`src/rtl/serial_adder.sv`:
```
// Bit-serial adder/subtractor: one full-adder cell and a carry flop process
// WIDTH-bit operands LSB first, with a start/busy/done handshake.
module serial_adder #(
   parameter int WIDTH = 8
) (
   input  logic             clk,
   input  logic             rst,
   input  logic             start,
   input  logic             sub,
   input  logic [WIDTH-1:0] a,
   input  logic [WIDTH-1:0] b,
   input  logic             cin,
   output logic             busy,
   output logic             done,
   output logic [WIDTH-1:0] sum,
   output logic             cout,
   output logic             overflow,
   output logic [1:0]       state_dbg
);

   // Handshake: start is a request that is accepted on any rising edge where
   // busy=0 (IDLE or DONE); while busy=1 start is ignored. done pulses for
   // exactly one cycle when sum/cout/overflow have been updated.

   typedef enum logic [1:0] {
      IDLE = 2'd0,
      BUSY = 2'd1,
      DONE = 2'd2
   } state_t;

   localparam int            CW   = (WIDTH > 1) ? $clog2(WIDTH) : 1;
   localparam logic [CW-1:0] LAST = CW'(WIDTH - 1);

   state_t           state;
   state_t           state_next;
   logic [WIDTH-1:0] a_reg;
   logic [WIDTH-1:0] b_reg;
   logic [WIDTH-1:0] res_reg;
   logic [WIDTH-1:0] res_next;
   logic             carry;
   logic             carry_next;
   logic             bit_sum;
   logic             accept;
   logic             last_bit;
   logic [CW-1:0]    cnt;

   // Datapath: the single full-adder cell and the result shift.
   always_comb begin
      bit_sum    = a_reg[0] ^ b_reg[0] ^ carry;
      carry_next = (a_reg[0] & b_reg[0]) | (a_reg[0] & carry) | (b_reg[0] & carry);
      res_next   = res_reg >> 1;
      res_next[WIDTH-1] = bit_sum;
   end

   always_comb begin
      state_next = state;
      accept     = start && (state != BUSY);
      last_bit   = (state == BUSY) && (cnt == LAST);
      case (state)
         IDLE:    if (accept) state_next = BUSY;
         BUSY:    if (last_bit) state_next = DONE;
         DONE:    state_next = accept ? BUSY : IDLE;
         default: state_next = IDLE;
      endcase
   end

   always_ff @(posedge clk) begin
      if (rst) begin
         state    <= IDLE;
         a_reg    <= '0;
         b_reg    <= '0;
         res_reg  <= '0;
         carry    <= 1'b0;
         cnt      <= '0;
         sum      <= '0;
         cout     <= 1'b0;
         overflow <= 1'b0;
      end else begin
         state <= state_next;
         if (accept) begin
            // Subtraction is a + ~b + ~borrow, so fold the inversion in at capture.
            a_reg   <= a;
            b_reg   <= sub ? ~b : b;
            carry   <= cin ^ sub;
            res_reg <= '0;
            cnt     <= '0;
         end else if (state == BUSY) begin
            a_reg   <= a_reg >> 1;
            b_reg   <= b_reg >> 1;
            carry   <= carry_next;
            res_reg <= res_next;
            cnt     <= cnt + CW'(1);
            if (last_bit) begin
               // carry currently holds the carry into the MSB.
               sum      <= res_next;
               cout     <= carry_next;
               overflow <= carry ^ carry_next;
            end
         end
      end
   end

   assign busy      = (state == BUSY);
   assign done      = (state == DONE);
   assign state_dbg = state;

endmodule

```
`config.mk`:
```
export PLATFORM = ihp-sg13g2
export DESIGN_NAME = serial_adder
export DESIGN_NICKNAME = d
export VERILOG_FILES = /design/src/rtl/serial_adder.sv
export SDC_FILE = /design/constraint.sdc
export NUM_CORES = 1
export LEC_CHECK = 0
export ABC_CLOCK_PERIOD_IN_PS = 1000
export BUFFER_PORTS_ARGS = -buffer_cell sg13g2_buf_2
export CAP_MARGIN = 20
export CORE_UTILIZATION = 35
export CTS_BUF_LIST = sg13g2_buf_2 sg13g2_buf_4 sg13g2_buf_8
export CTS_CLUSTER_DIAMETER = 80
export DETAILED_ROUTE_END_ITERATION = 12
export PLACE_DENSITY = 0.53
export SLEW_MARGIN = 20
export SYNTH_ARGS = -nofsm -noshare
export SYNTH_HDL_FRONTEND = slang
export SYNTH_SLANG_ARGS = --single-unit
```
`constraint.sdc`:
```
create_clock -name clk -period 1 [get_ports clk]
set_input_delay 0.15 -clock clk [delete_from_list [all_inputs] [get_ports clk]]
set_output_delay 0.15 -clock clk [all_outputs]
set_load 0.05 [all_outputs]
```
==> results of run 1 <==
## worst max path at each step
stage,start,end,slack [ns]
2_1_floorplan,state_dbg[0]$_SDFFE_PP0P_,sum[0]$_SDFFE_PP0P_,0.002
3_5_place_dp,cnt[0]$_SDFFE_PP0P_,sum[1]$_SDFFE_PP0P_,0.06
4_1_cts,state_dbg[1]$_SDFFE_PP0P_,sum[0]$_SDFFE_PP0P_,0.002
6_report,state_dbg[1]$_SDFFE_PP0P_,sum[1]$_SDFFE_PP0P_,0.05
3_3_place_gp,cnt[0]$_SDFFE_PP0P_,sum[2]$_SDFFE_PP0P_,0.03
5_1_grt,state_dbg[1]$_SDFFE_PP0P_,busy,-0.003
## routing by layer
layer | vias to the layer above | share of wire [%] | track usage (%)
Metal1 | 912 | - | -
Metal2 | 644 | 55 | 11.6
Metal3 | 8 | 45 | 7.61
Metal4 | 0 | 0.23 | 0
Metal5 | - | 0 | 0
## logic make-up after synthesis
logic type	Yosys count
compound gates	37
xor+xnor	14
buf+inv	17
flops	39
mux	7
other cells	1
simple gates	101
## area by class of cell
type / instances / share of cell area (%)
clock buffer: 15 / 3.92
clock inverter: 1 / 0.115
inverter: 2 / 0.499
multi-input combinational: 159 / 33.7
sequential: 39 / 40.5
tie: 39 / 5.99
timing repair buffer: 72 / 15.2
## stage by stage
step	util (%)	cells	hold WS (ns)	setup slack [ns]	TNS (ns)
after floorplan	-	254	0.274	0.00220	0
after global placement	43.0	301	0.283	0.0308	0
after detailed placement	43.0	301	0.285	0.0565	0
after CTS	45.8	320	0.117	0.00215	0
after global routing	46.8	327	0.110	-0.00258	-0.00258
final	46.8	327	0.120	0.0530	0
## repair_timing
| item | in CTS | in global routing |
|---|---|---|
| setup buffers | 3 | 7 |
| gates resized for setup | 8 | 10 |
| pin swaps | 0 | 4 |
| endpoints found under the setup margin | 1 | 31 |
## where the power goes
group          switching (W)  internal [W]  total [W]
clock network       0.000370      0.000447   0.000817
logic               0.000175      0.000160   0.000335
registers          0.0000288       0.00219    0.00222
## cells in the final DEF (no fill, tap or decap), types with 2 or more instances in the layout
cell type / n
xnor2_1: 12
tiehi: 39
nor3_1: 2
nor3_2: 9
dfrbpq_1: 37
nor2_2: 3
nor2b_1: 2
a21oi_2: 7
dfrbpq_2: 2
buf_8: 2
nand2_2: 8
nor2_1: 29
o21ai_1: 3
inv_1: 2
nand2_1: 42
a21oi_1: 25
buf_4: 10
buf_16: 2
buf_2: 51
mux2_1: 7
nand3_1: 2
buf_1: 22
xor2_1: 2
==> results.tsv, run 1 <==
metric	value	unit
status	complete, no violations	
clk slew on worst S/H paths	0.04	ns
Register Area	1910	µm²
depth of the worst hold-timing path	2	
Yosys reg bits	39	
Worst setup EP type	flip-flop	
area of the multi-input gates	1590	µm²
CP top delay family	simple AND/OR/NAND/NOR gates	
Fin. Hold Viols	0	
Yosys top cell area share	51.3	%
final setup vio count	0	
Critical Path Stages	7	
Final Routed Wirelength	6050	µm
Pwr Total	0.00337	W
Avg Cell Area, Syn	17.2	µm²
worst hold start	rst	
IR Drop Worst-Case VDD	4.11	mV
number of diodes	0	
area fraction in compound gates after synthesis	10.2	%
power density cells	713	nW/µm²
# Taps	0	
mapped cell area	3720	µm²
CP bufs+invs	3	
CTS Hold Buffers Added	0	
GRT Util Overall	4.67	%
ratio of cells with drive above 1 in the final layout	29.7	%
dominant synthesized flop cell	dfrbpq_1	
Critical-path top delay cell	dfrbpq_2	
Num CTS Buffers	9	
largest family of logic cells by synthesized area	simple AND/OR/NAND/NOR gates	
Layout Nets	343	
Worst-Skew Late Latency	0.23	ns
cell count after synthesis	216	
Fillers	627	
CTS tree	built	
min Tclk post-route	0.947	ns
pin count of the biggest net entering global routing	9	
DR WL/cell	18.5	µm
Worst Hold Class	in -> reg	
Hold EP	sum[4]$_SDFFE_PP0P_	
leakage dissipation	353	nW
Final period util	94.7	%
final non-filler cell area	4720	µm²
FF-to-FF End	sum[1]$_SDFFE_PP0P_	
I/O Buffers	34	
Vias	1564	
R2R Setup Slk	0.05	ns
worst r2r src	state_dbg[1]$_SDFFE_PP0P_	
Post-synth top cells	nand2_1, dfrbpq_1, nor2_1, a21oi_1, xnor2_1	
max_cap viols	0	
antenna viol nets, final	0	
CTS root buffer	buf_4	
DR vias/cell	4.78	
die footprint	19100	µm²
GP Congestion	0.466	
Metal3 WL post-DR	2700	µm
Die H	138	µm
Yosys top cell by area	dfrbpq_1	
gr ovfl total	0	
CTS Sinks	39	
H-Tree Depth	3	
Cell variety after synth	27	
most numerous cell in the Yosys netlist	nand2_1	
Setup CP Type	reg -> reg	
core area	10100	µm²
starting density of the core	36.9	%
Reg2Reg Depth	7	
worst-margin pin slew	0.206	ns
DRT Metal2 WL	3340	µm
largest cells by area after synthesis	dfrbpq_1, nand2_1, a21oi_1	
CTS max path bufs	2	
drt pass-1 iters	4	
sequential area share after synthesis	51.3	%
WL Metal4	14	µm
number of remaining DRC errors	0	
vias in the first global route	1627	
crit-path cells	nand2b_2, buf_8, buf_2, or2_1, buf_8, nand2_2, a21oi_2	
Arr. time, crit path	1.05	ns
post-synthesis xor/xnor area fraction	5.46	%
pins over their fanout limit	0	
Placed Area	4350	µm²
global-route wire length before repair	9760	µm
Max Fanout on Critical Path	6	
synth warn	1	
crit-path max cell delay	0.19	ns
post-DP HPWL	4530	µm
I/O pins	35	
maximum clock frequency	1060	MHz
antenna violations before repair	0	
Req. time, crit path	1.10	ns
max-slew violation count	0	
most used cell, CP	buf_8	
skew final	0.00422	ns
Initial DRC Count	56	
Die W	138	µm
post-synthesis simple-gate area fraction	23.5	%
Max-Slew Margin vs Limit	91.8	%
multiplexer share of the synthesized area	3.41	%
Cell Rows	26	
RSZ-0062 raised after global routing	yes	
P&R area growth vs syn	27.0	%
Critical Path Start Type	flip-flop	
Power figures use the tool's default switching activity.
==> run 2: changes to the inputs <==
--- a/config.mk
+++ b/config.mk
@@ -9,7 +9,6 @@
 export BUFFER_PORTS_ARGS = -buffer_cell sg13g2_buf_2
 export CAP_MARGIN = 20
 export CORE_UTILIZATION = 35
-export CTS_BUF_LIST = sg13g2_buf_2 sg13g2_buf_4 sg13g2_buf_8
 export CTS_CLUSTER_DIAMETER = 80
 export DETAILED_ROUTE_END_ITERATION = 12
 export PLACE_DENSITY = 0.53
==> run 2 against run 1 <==
Sequential cell count unchanged. Global-route usage about the same. First-iteration DRC count increased by 8.9%. Register-to-register slack barely moved. Wire length is 0.21% lower. Maximum frequency fell by 0.10%. Utilization fell by 0.072 points. Clock-buffer cell count did not move. Critical path depth did not move. Power fell by 1.3%. Critical endpoint unchanged.
==> results.tsv, run 2 (synthesis results as in run 1) <==
metric	value	unit	change
ratio of cells with drive above 1 in the final layout	28.1	%	-1.5 points
global-route wire length before repair	9750	µm	about the same
Max Fanout on Critical Path	6		unchanged
Initial DRC Count	61		+8.9%
Sw Ratio	17.3	%	+0.28 points
Cell Rows	26		unchanged
number of remaining DRC errors	0		unchanged
gr ovfl total	0		unchanged
CTS max path bufs	2		unchanged
Die W	138	µm	unchanged
Seq pwr share	66.7	%	+0.9 points
maximum clock frequency	1050	MHz	-0.10%
commonest non-fill, non-tap cell in the layout	buf_2		
drt pass-1 iters	3		-1
die footprint	19100	µm²	unchanged
Worst Hold Class	in -> reg		
Worst setup EP type	flip-flop		
Final Routed Wirelength	6040	µm	-0.21%
Max-Slew Margin vs Limit	91.7	%	about the same
GRT Util Overall	4.67	%	-0.0052 points
Req. time, crit path	1.10	ns	about the same
Num CTS Buffers	9		unchanged
Metal3 global-route usage	7.55	%	-0.055 points
Pint	0.00275	W	-1.7%
post-DP HPWL	4530	µm	unchanged
pins over their fanout limit	0		unchanged
H-Tree Depth	3		unchanged
number of diodes	0		unchanged
Top Usage Layer GRT	Metal2		
status	complete, no violations		
leakage dissipation	353	nW	about the same
GP Congestion	0.466		unchanged
worst-margin pin slew	0.207	ns	+0.00125 ns
IR Drop Worst-Case VDD	4.81	mV	+17%
Setup CP Type	reg -> reg		
I/O pins	35		unchanged
vias in the first global route	1622		-0.31%
Worst-Skew Late Latency	0.23	ns	about the same
starting density of the core	36.9	%	unchanged
Final period util	94.8	%	+0.099 points
DR WL/cell	18.5	µm	-0.21%
P&R area growth vs syn	26.8	%	
CTS Sinks	39		unchanged
Metal4 Usage GRT	0	%	unchanged
Net Sw Power	0.000575	W	+0.28%
Fin. Hold Viols	0		unchanged
antenna viol nets, final	0		unchanged
RSZ-0062 raised after global routing	yes		
Metal2 GRT Util	11.6	%	+0.049 points
I/O Buffers	34		unchanged
CTS tree	built		
Die H	138	µm	unchanged
CTS root buffer	buf_4		
# Taps	0		unchanged
final non-filler cell area	4720	µm²	-0.15%
final setup vio count	0		unchanged
Layout Nets	343		unchanged
Gate power share	10.1	%	about the same
max_cap viols	0		unchanged
Util after Layout	46.7	%	-0.072 points
Vias	1555		-0.58%
Arr. time, crit path	1.05	ns	about the same
most frequent cells in the layout	buf_2, nand2_1, tiehi		
Placed Area	4350	µm²	unchanged
power density cells	704	nW/µm²	-1.2%
Critical Path Start Type	flip-flop		
clock network fraction of design power	23.2	%	-1.1 points
min Tclk post-route	0.948	ns	+0.000990 ns
max-slew violation count	0		unchanged
core area	10100	µm²	unchanged
pin count of the biggest net entering global routing	9		unchanged
antenna violations before repair	0		unchanged
DR vias/cell	4.76		-0.58%
clk slew on worst S/H paths	0.04	ns	about the same
skew final	0.00559	ns	+0.00137 ns
Hold Slack	0.121	ns	+0.000441 ns
run 2: changes by cell type in the layout (fill, tap and decap cells not counted):
| cell | before | now |
|---|---|---|
| buf_2 | 51 | 45 |
| buf_1 | 22 | 28 |
| nand2_1 | 42 | 41 |
| nand2_2 | 8 | 9 |
run 2: layout make-up:
class	count	area, µm²
clock buffers	15	174
fillers	629	5380
repair buffers	72	720
clock inverters	1	5.44
inverters	2	23.6
multi-input cells	159	1600
flip-flops and latches	39	1910
tie cells	39	283
run 2: power by group through the flow:
stage,combinational [W],clock [W],sequential [W]
2_1_floorplan,0.000229,0,0.00224
3_3_place_gp,0.000297,0,0.00224
3_5_place_dp,0.000299,0,0.00224
4_1_cts,0.000324,0.000806,0.00221
5_1_grt,0.000378,0.000869,0.00222
6_report,0.000336,0.000771,0.00222
run 2: critical path: stages (launching register included):
cell and delay, ns:
dfrbpq_2 0.19, nand2b_2 0.12, buf_8 0.09, buf_2 0.07
or2_1 0.15, buf_8 0.11, nand2_2 0.04, a21oi_2 0.05
run 2: stage by stage:
step	cells	setup TNS (ns)	setup WS, ns	power (W)
after global routing	327	-0.00258	-0.00258	0.00346
final	327	0	0.0520	0.00332
after detailed placement	301	0	0.0565	0.00254
after floorplan	254	0	0.00220	0.00247
after CTS	320	0	0.00215	0.00334
after global placement	301	0	0.0308	0.00254
run 2: layer usage:
metal / share of wire (%) / wire length [µm]
Metal2: 55 / 3350
Metal3: 45 / 2700
Metal4: 0 / 0
Metal5: 0 / 0
run 2: repair_timing:
| action | CTS | global route |
|---|---|---|
| pin swaps | 0 | 3 |
| setup buffers | 3 | 7 |
| endpoints found under the setup margin | 1 | 31 |
| gates resized for setup | 8 | 11 |
| hold buffers | 0 | 0 |
run 2: final timing paths:
check                                          startpoint  cells past startpoint  slack [ns]                    end
worst max register to register  state_dbg[1]$_SDFFE_PP0P_                      7        0.05    sum[1]$_SDFFE_PP0P_
worst max-delay path            state_dbg[1]$_SDFFE_PP0P_                      7        0.05    sum[1]$_SDFFE_PP0P_
worst min register to register      b_reg[6]$_SDFFE_PP0P_                      2        0.29  b_reg[5]$_SDFFE_PP0P_
worst min-delay path                                  rst                      2        0.12    sum[4]$_SDFFE_PP0P_
==> run 3: changes to the inputs <==
--- a/config.mk
+++ b/config.mk
@@ -9,9 +9,8 @@
 export BUFFER_PORTS_ARGS = -buffer_cell sg13g2_buf_2
 export CAP_MARGIN = 20
 export CORE_UTILIZATION = 35
-export CTS_CLUSTER_DIAMETER = 80
+export CTS_CLUSTER_DIAMETER = 30
 export DETAILED_ROUTE_END_ITERATION = 12
-export PLACE_DENSITY = 0.53
 export SLEW_MARGIN = 20
 export SYNTH_ARGS = -nofsm -noshare
 export SYNTH_HDL_FRONTEND = slang
==> run 3 against run 2 <==
Wire length is 4.8% higher. Critical path depth is 3 lower. Worst setup slack better by 0.021 ns. Utilization is 1.4 points lower. Largest power group unchanged. Global-route usage is 0.073 points higher. Critical endpoint is now busy. Sequential cell count stayed put. Critical path type is now reg -> out. Clock-buffer cell count stayed put. Final cell count is 2.4% lower. Combinational power is 6.2% lower.
==> results.tsv, run 3 (synthesis results as in run 1) <==
metric	value	unit	change
number of diodes	0		unchanged
R2R Setup Slk	0.08	ns	+0.03 ns
starting density of the core	36.9	%	unchanged
GP Congestion	0.469		+0.51%
Initial DRC Count	75		+23%
clock network fraction of design power	23.3	%	about the same
DR vias/cell	4.98		+4.7%
Layout Cells excl Fill	319		-2.4%
pin count of the biggest net entering global routing	9		unchanged
Die W	138	µm	unchanged
Layout Nets	335		-2.3%
CTS Hold Buffers Added	0		unchanged
P&R area growth vs syn	23.0	%	
status	complete, no violations		
core area	10100	µm²	unchanged
pins over their fanout limit	0		unchanged
CTS tree	built		
crit-path max cell delay	0.19	ns	about the same
Die H	138	µm	unchanged
skew final	0.00486	ns	-0.000728 ns
Arr. time, crit path	0.78	ns	-0.27 ns
maximum clock frequency	1080	MHz	+2.3%
die footprint	19100	µm²	unchanged
clk slew on worst S/H paths	0.04	ns	about the same
number of remaining DRC errors	0		unchanged
max-slew violation count	0		unchanged
antenna viol nets, final	0		unchanged
GRT Util Overall	4.74	%	+0.073 points
RSZ-0062 raised after global routing	yes		
final setup vio count	0		unchanged
max_cap viols	0		unchanged
Worst setup EP type	primary output		
crit-path cells	nand2b_2, inv_4, buf_8, buf_8		
Setup TNS	0	ns	unchanged
Final Routed Wirelength	6330	µm	+4.8%
gr ovfl total	0		unchanged
post-DP HPWL	4730	µm	+4.4%
worst r2r src	state_dbg[1]$_SDFFE_PP0P_		
min Tclk post-route	0.927	ns	-0.0210 ns
worst hold start	rst		
Util after Layout	45.3	%	-1.4 points
CTS max path bufs	2		unchanged
Max-Slew Margin vs Limit	91.6	%	-0.097 points
ratio of cells with drive above 1 in the final layout	26.0	%	-2.1 points
Critical-path top delay cell	dfrbpq_2		
H-Tree Depth	3		unchanged
Worst Hold Class	in -> reg		
most used cell, CP	buf_8		
leakage dissipation	358	nW	+1.5%
depth of the worst hold-timing path	2		unchanged
Fin. Hold Viols	0		unchanged
Vias	1589		+2.2%
Num CTS Buffers	9		unchanged
Critical Path Start Type	flip-flop		
CTS Sinks	39		unchanged
Final period util	92.7	%	-2.1 points
Reg2Reg Depth	6		-1
FF-to-FF End	carry$_SDFFE_PP0P_		
worst-margin pin slew	0.210	ns	+0.00243 ns
Worst-Skew Late Latency	0.22	ns	about the same
global-route wire length before repair	10100	µm	+3.3%
drt pass-1 iters	4		+1
Pint	0.00273	W	-0.79%
Cell Rows	26		unchanged
Placed Cells	298		-1.0%
Net Sw Power	0.000576	W	about the same
Gate power share	9.5	%	-0.6 points
most frequent cells in the layout	nand2_1, tiehi, dfrbpq_1, buf_2, nor2_1		
Req. time, crit path	0.85	ns	-0.25 ns
Seq pwr share	67.1	%	+0.4 points
Sw Ratio	17.4	%	+0.12 points
I/O pins	35		unchanged
DR WL/cell	19.8	µm	+7.4%
# Taps	0		unchanged
I/O Buffers	34		unchanged
antenna violations before repair	0		unchanged
Setup CP Type	reg -> out		
commonest non-fill, non-tap cell in the layout	nand2_1		
CTS root buffer	buf_4		
Max Fanout on Critical Path	8		+2
power density cells	721	nW/µm²	+2.4%
vias in the first global route	1615		-0.43%
Hold EP	sum[4]$_SDFFE_PP0P_		
IR Drop Worst-Case VDD	8.45	mV	+75%
[run 3: cell count changes in the layout (fill, tap and decap cells not counted), moves of 2 or more]
cell,previous run,this run
buf_1,28,26
buf_16,2,0
buf_2,45,38
buf_4,10,13
[run 3: cell type report]
type | count | area, µm²
inverter | 2 | 16.3
clock inverter | 1 | 5.44
multi-input combinational | 159 | 1590
clock buffer | 15 | 174
fill | 641 | 5520
tie | 39 | 283
timing repair buffer | 64 | 595
sequential | 39 | 1910
[run 3: through the flow]
stage          hold WS (ns)  instance area [µm²]  worst slack [ns]  power [W]
3_5_place_dp          0.288                 4300            0.0242    0.00253
6_report              0.112                 4580            0.0730    0.00330
3_3_place_gp          0.276                 4300            0.0664    0.00253
2_1_floorplan         0.274                 4000           0.00220    0.00247
5_1_grt               0.115                 4580           0.00152    0.00343
4_1_cts               0.113                 4520            0.0105    0.00331
[run 3: layer usage]
layer   vias up  global-route usage, %  wire [µm]
Metal3       11                   7.10       2670
Metal2      683                   12.6       3610
Metal5        -                      0          0
Metal4        0                      0         52
Metal1      895                      -          -
[run 3: worst max-delay path by stage]
stage | from | to | slack [ns] | cells past startpoint
floorplan | state_dbg[0]$_SDFFE_PP0P_ | sum[0]$_SDFFE_PP0P_ | 0.002 | 6
global placement | state_dbg[1]$_SDFFE_PP0P_ | a_reg[6]$_SDFFE_PP0P_ | 0.07 | 5
detailed placement | state_dbg[1]$_SDFFE_PP0P_ | a_reg[6]$_SDFFE_PP0P_ | 0.02 | 5
CTS | state_dbg[1]$_SDFFE_PP0P_ | b_reg[2]$_SDFFE_PP0P_ | 0.01 | 6
global route | state_dbg[1]$_SDFFE_PP0P_ | carry$_SDFFE_PP0P_ | 0.002 | 6
finish | state_dbg[1]$_SDFFE_PP0P_ | busy | 0.07 | 4
[run 3: timing repair]
action                     4_1_cts  5_1_grt
setup buffers                    1        4
setup endpoints to repair        1       30
resized for setup                5        6
pin swaps                        0        1
[run 3: power by group through the flow]
| stage | registers, W | logic (W) | clock network (W) |
|---|---|---|---|
| floorplan | 0.00224 | 0.000229 | 0 |
| global placement | 0.00224 | 0.000287 | 0 |
| detailed placement | 0.00224 | 0.000290 | 0 |
| CTS | 0.00222 | 0.000305 | 0.000792 |
| global route | 0.00222 | 0.000359 | 0.000855 |
| finish | 0.00222 | 0.000315 | 0.000770 |
[run 3: critical path: cells and delay by family (launching register included)]
kind / cells / cell delay [ns]
simple gates: 1 / 0.13
flops: 1 / 0.19
buf+inv: 3 / 0.24
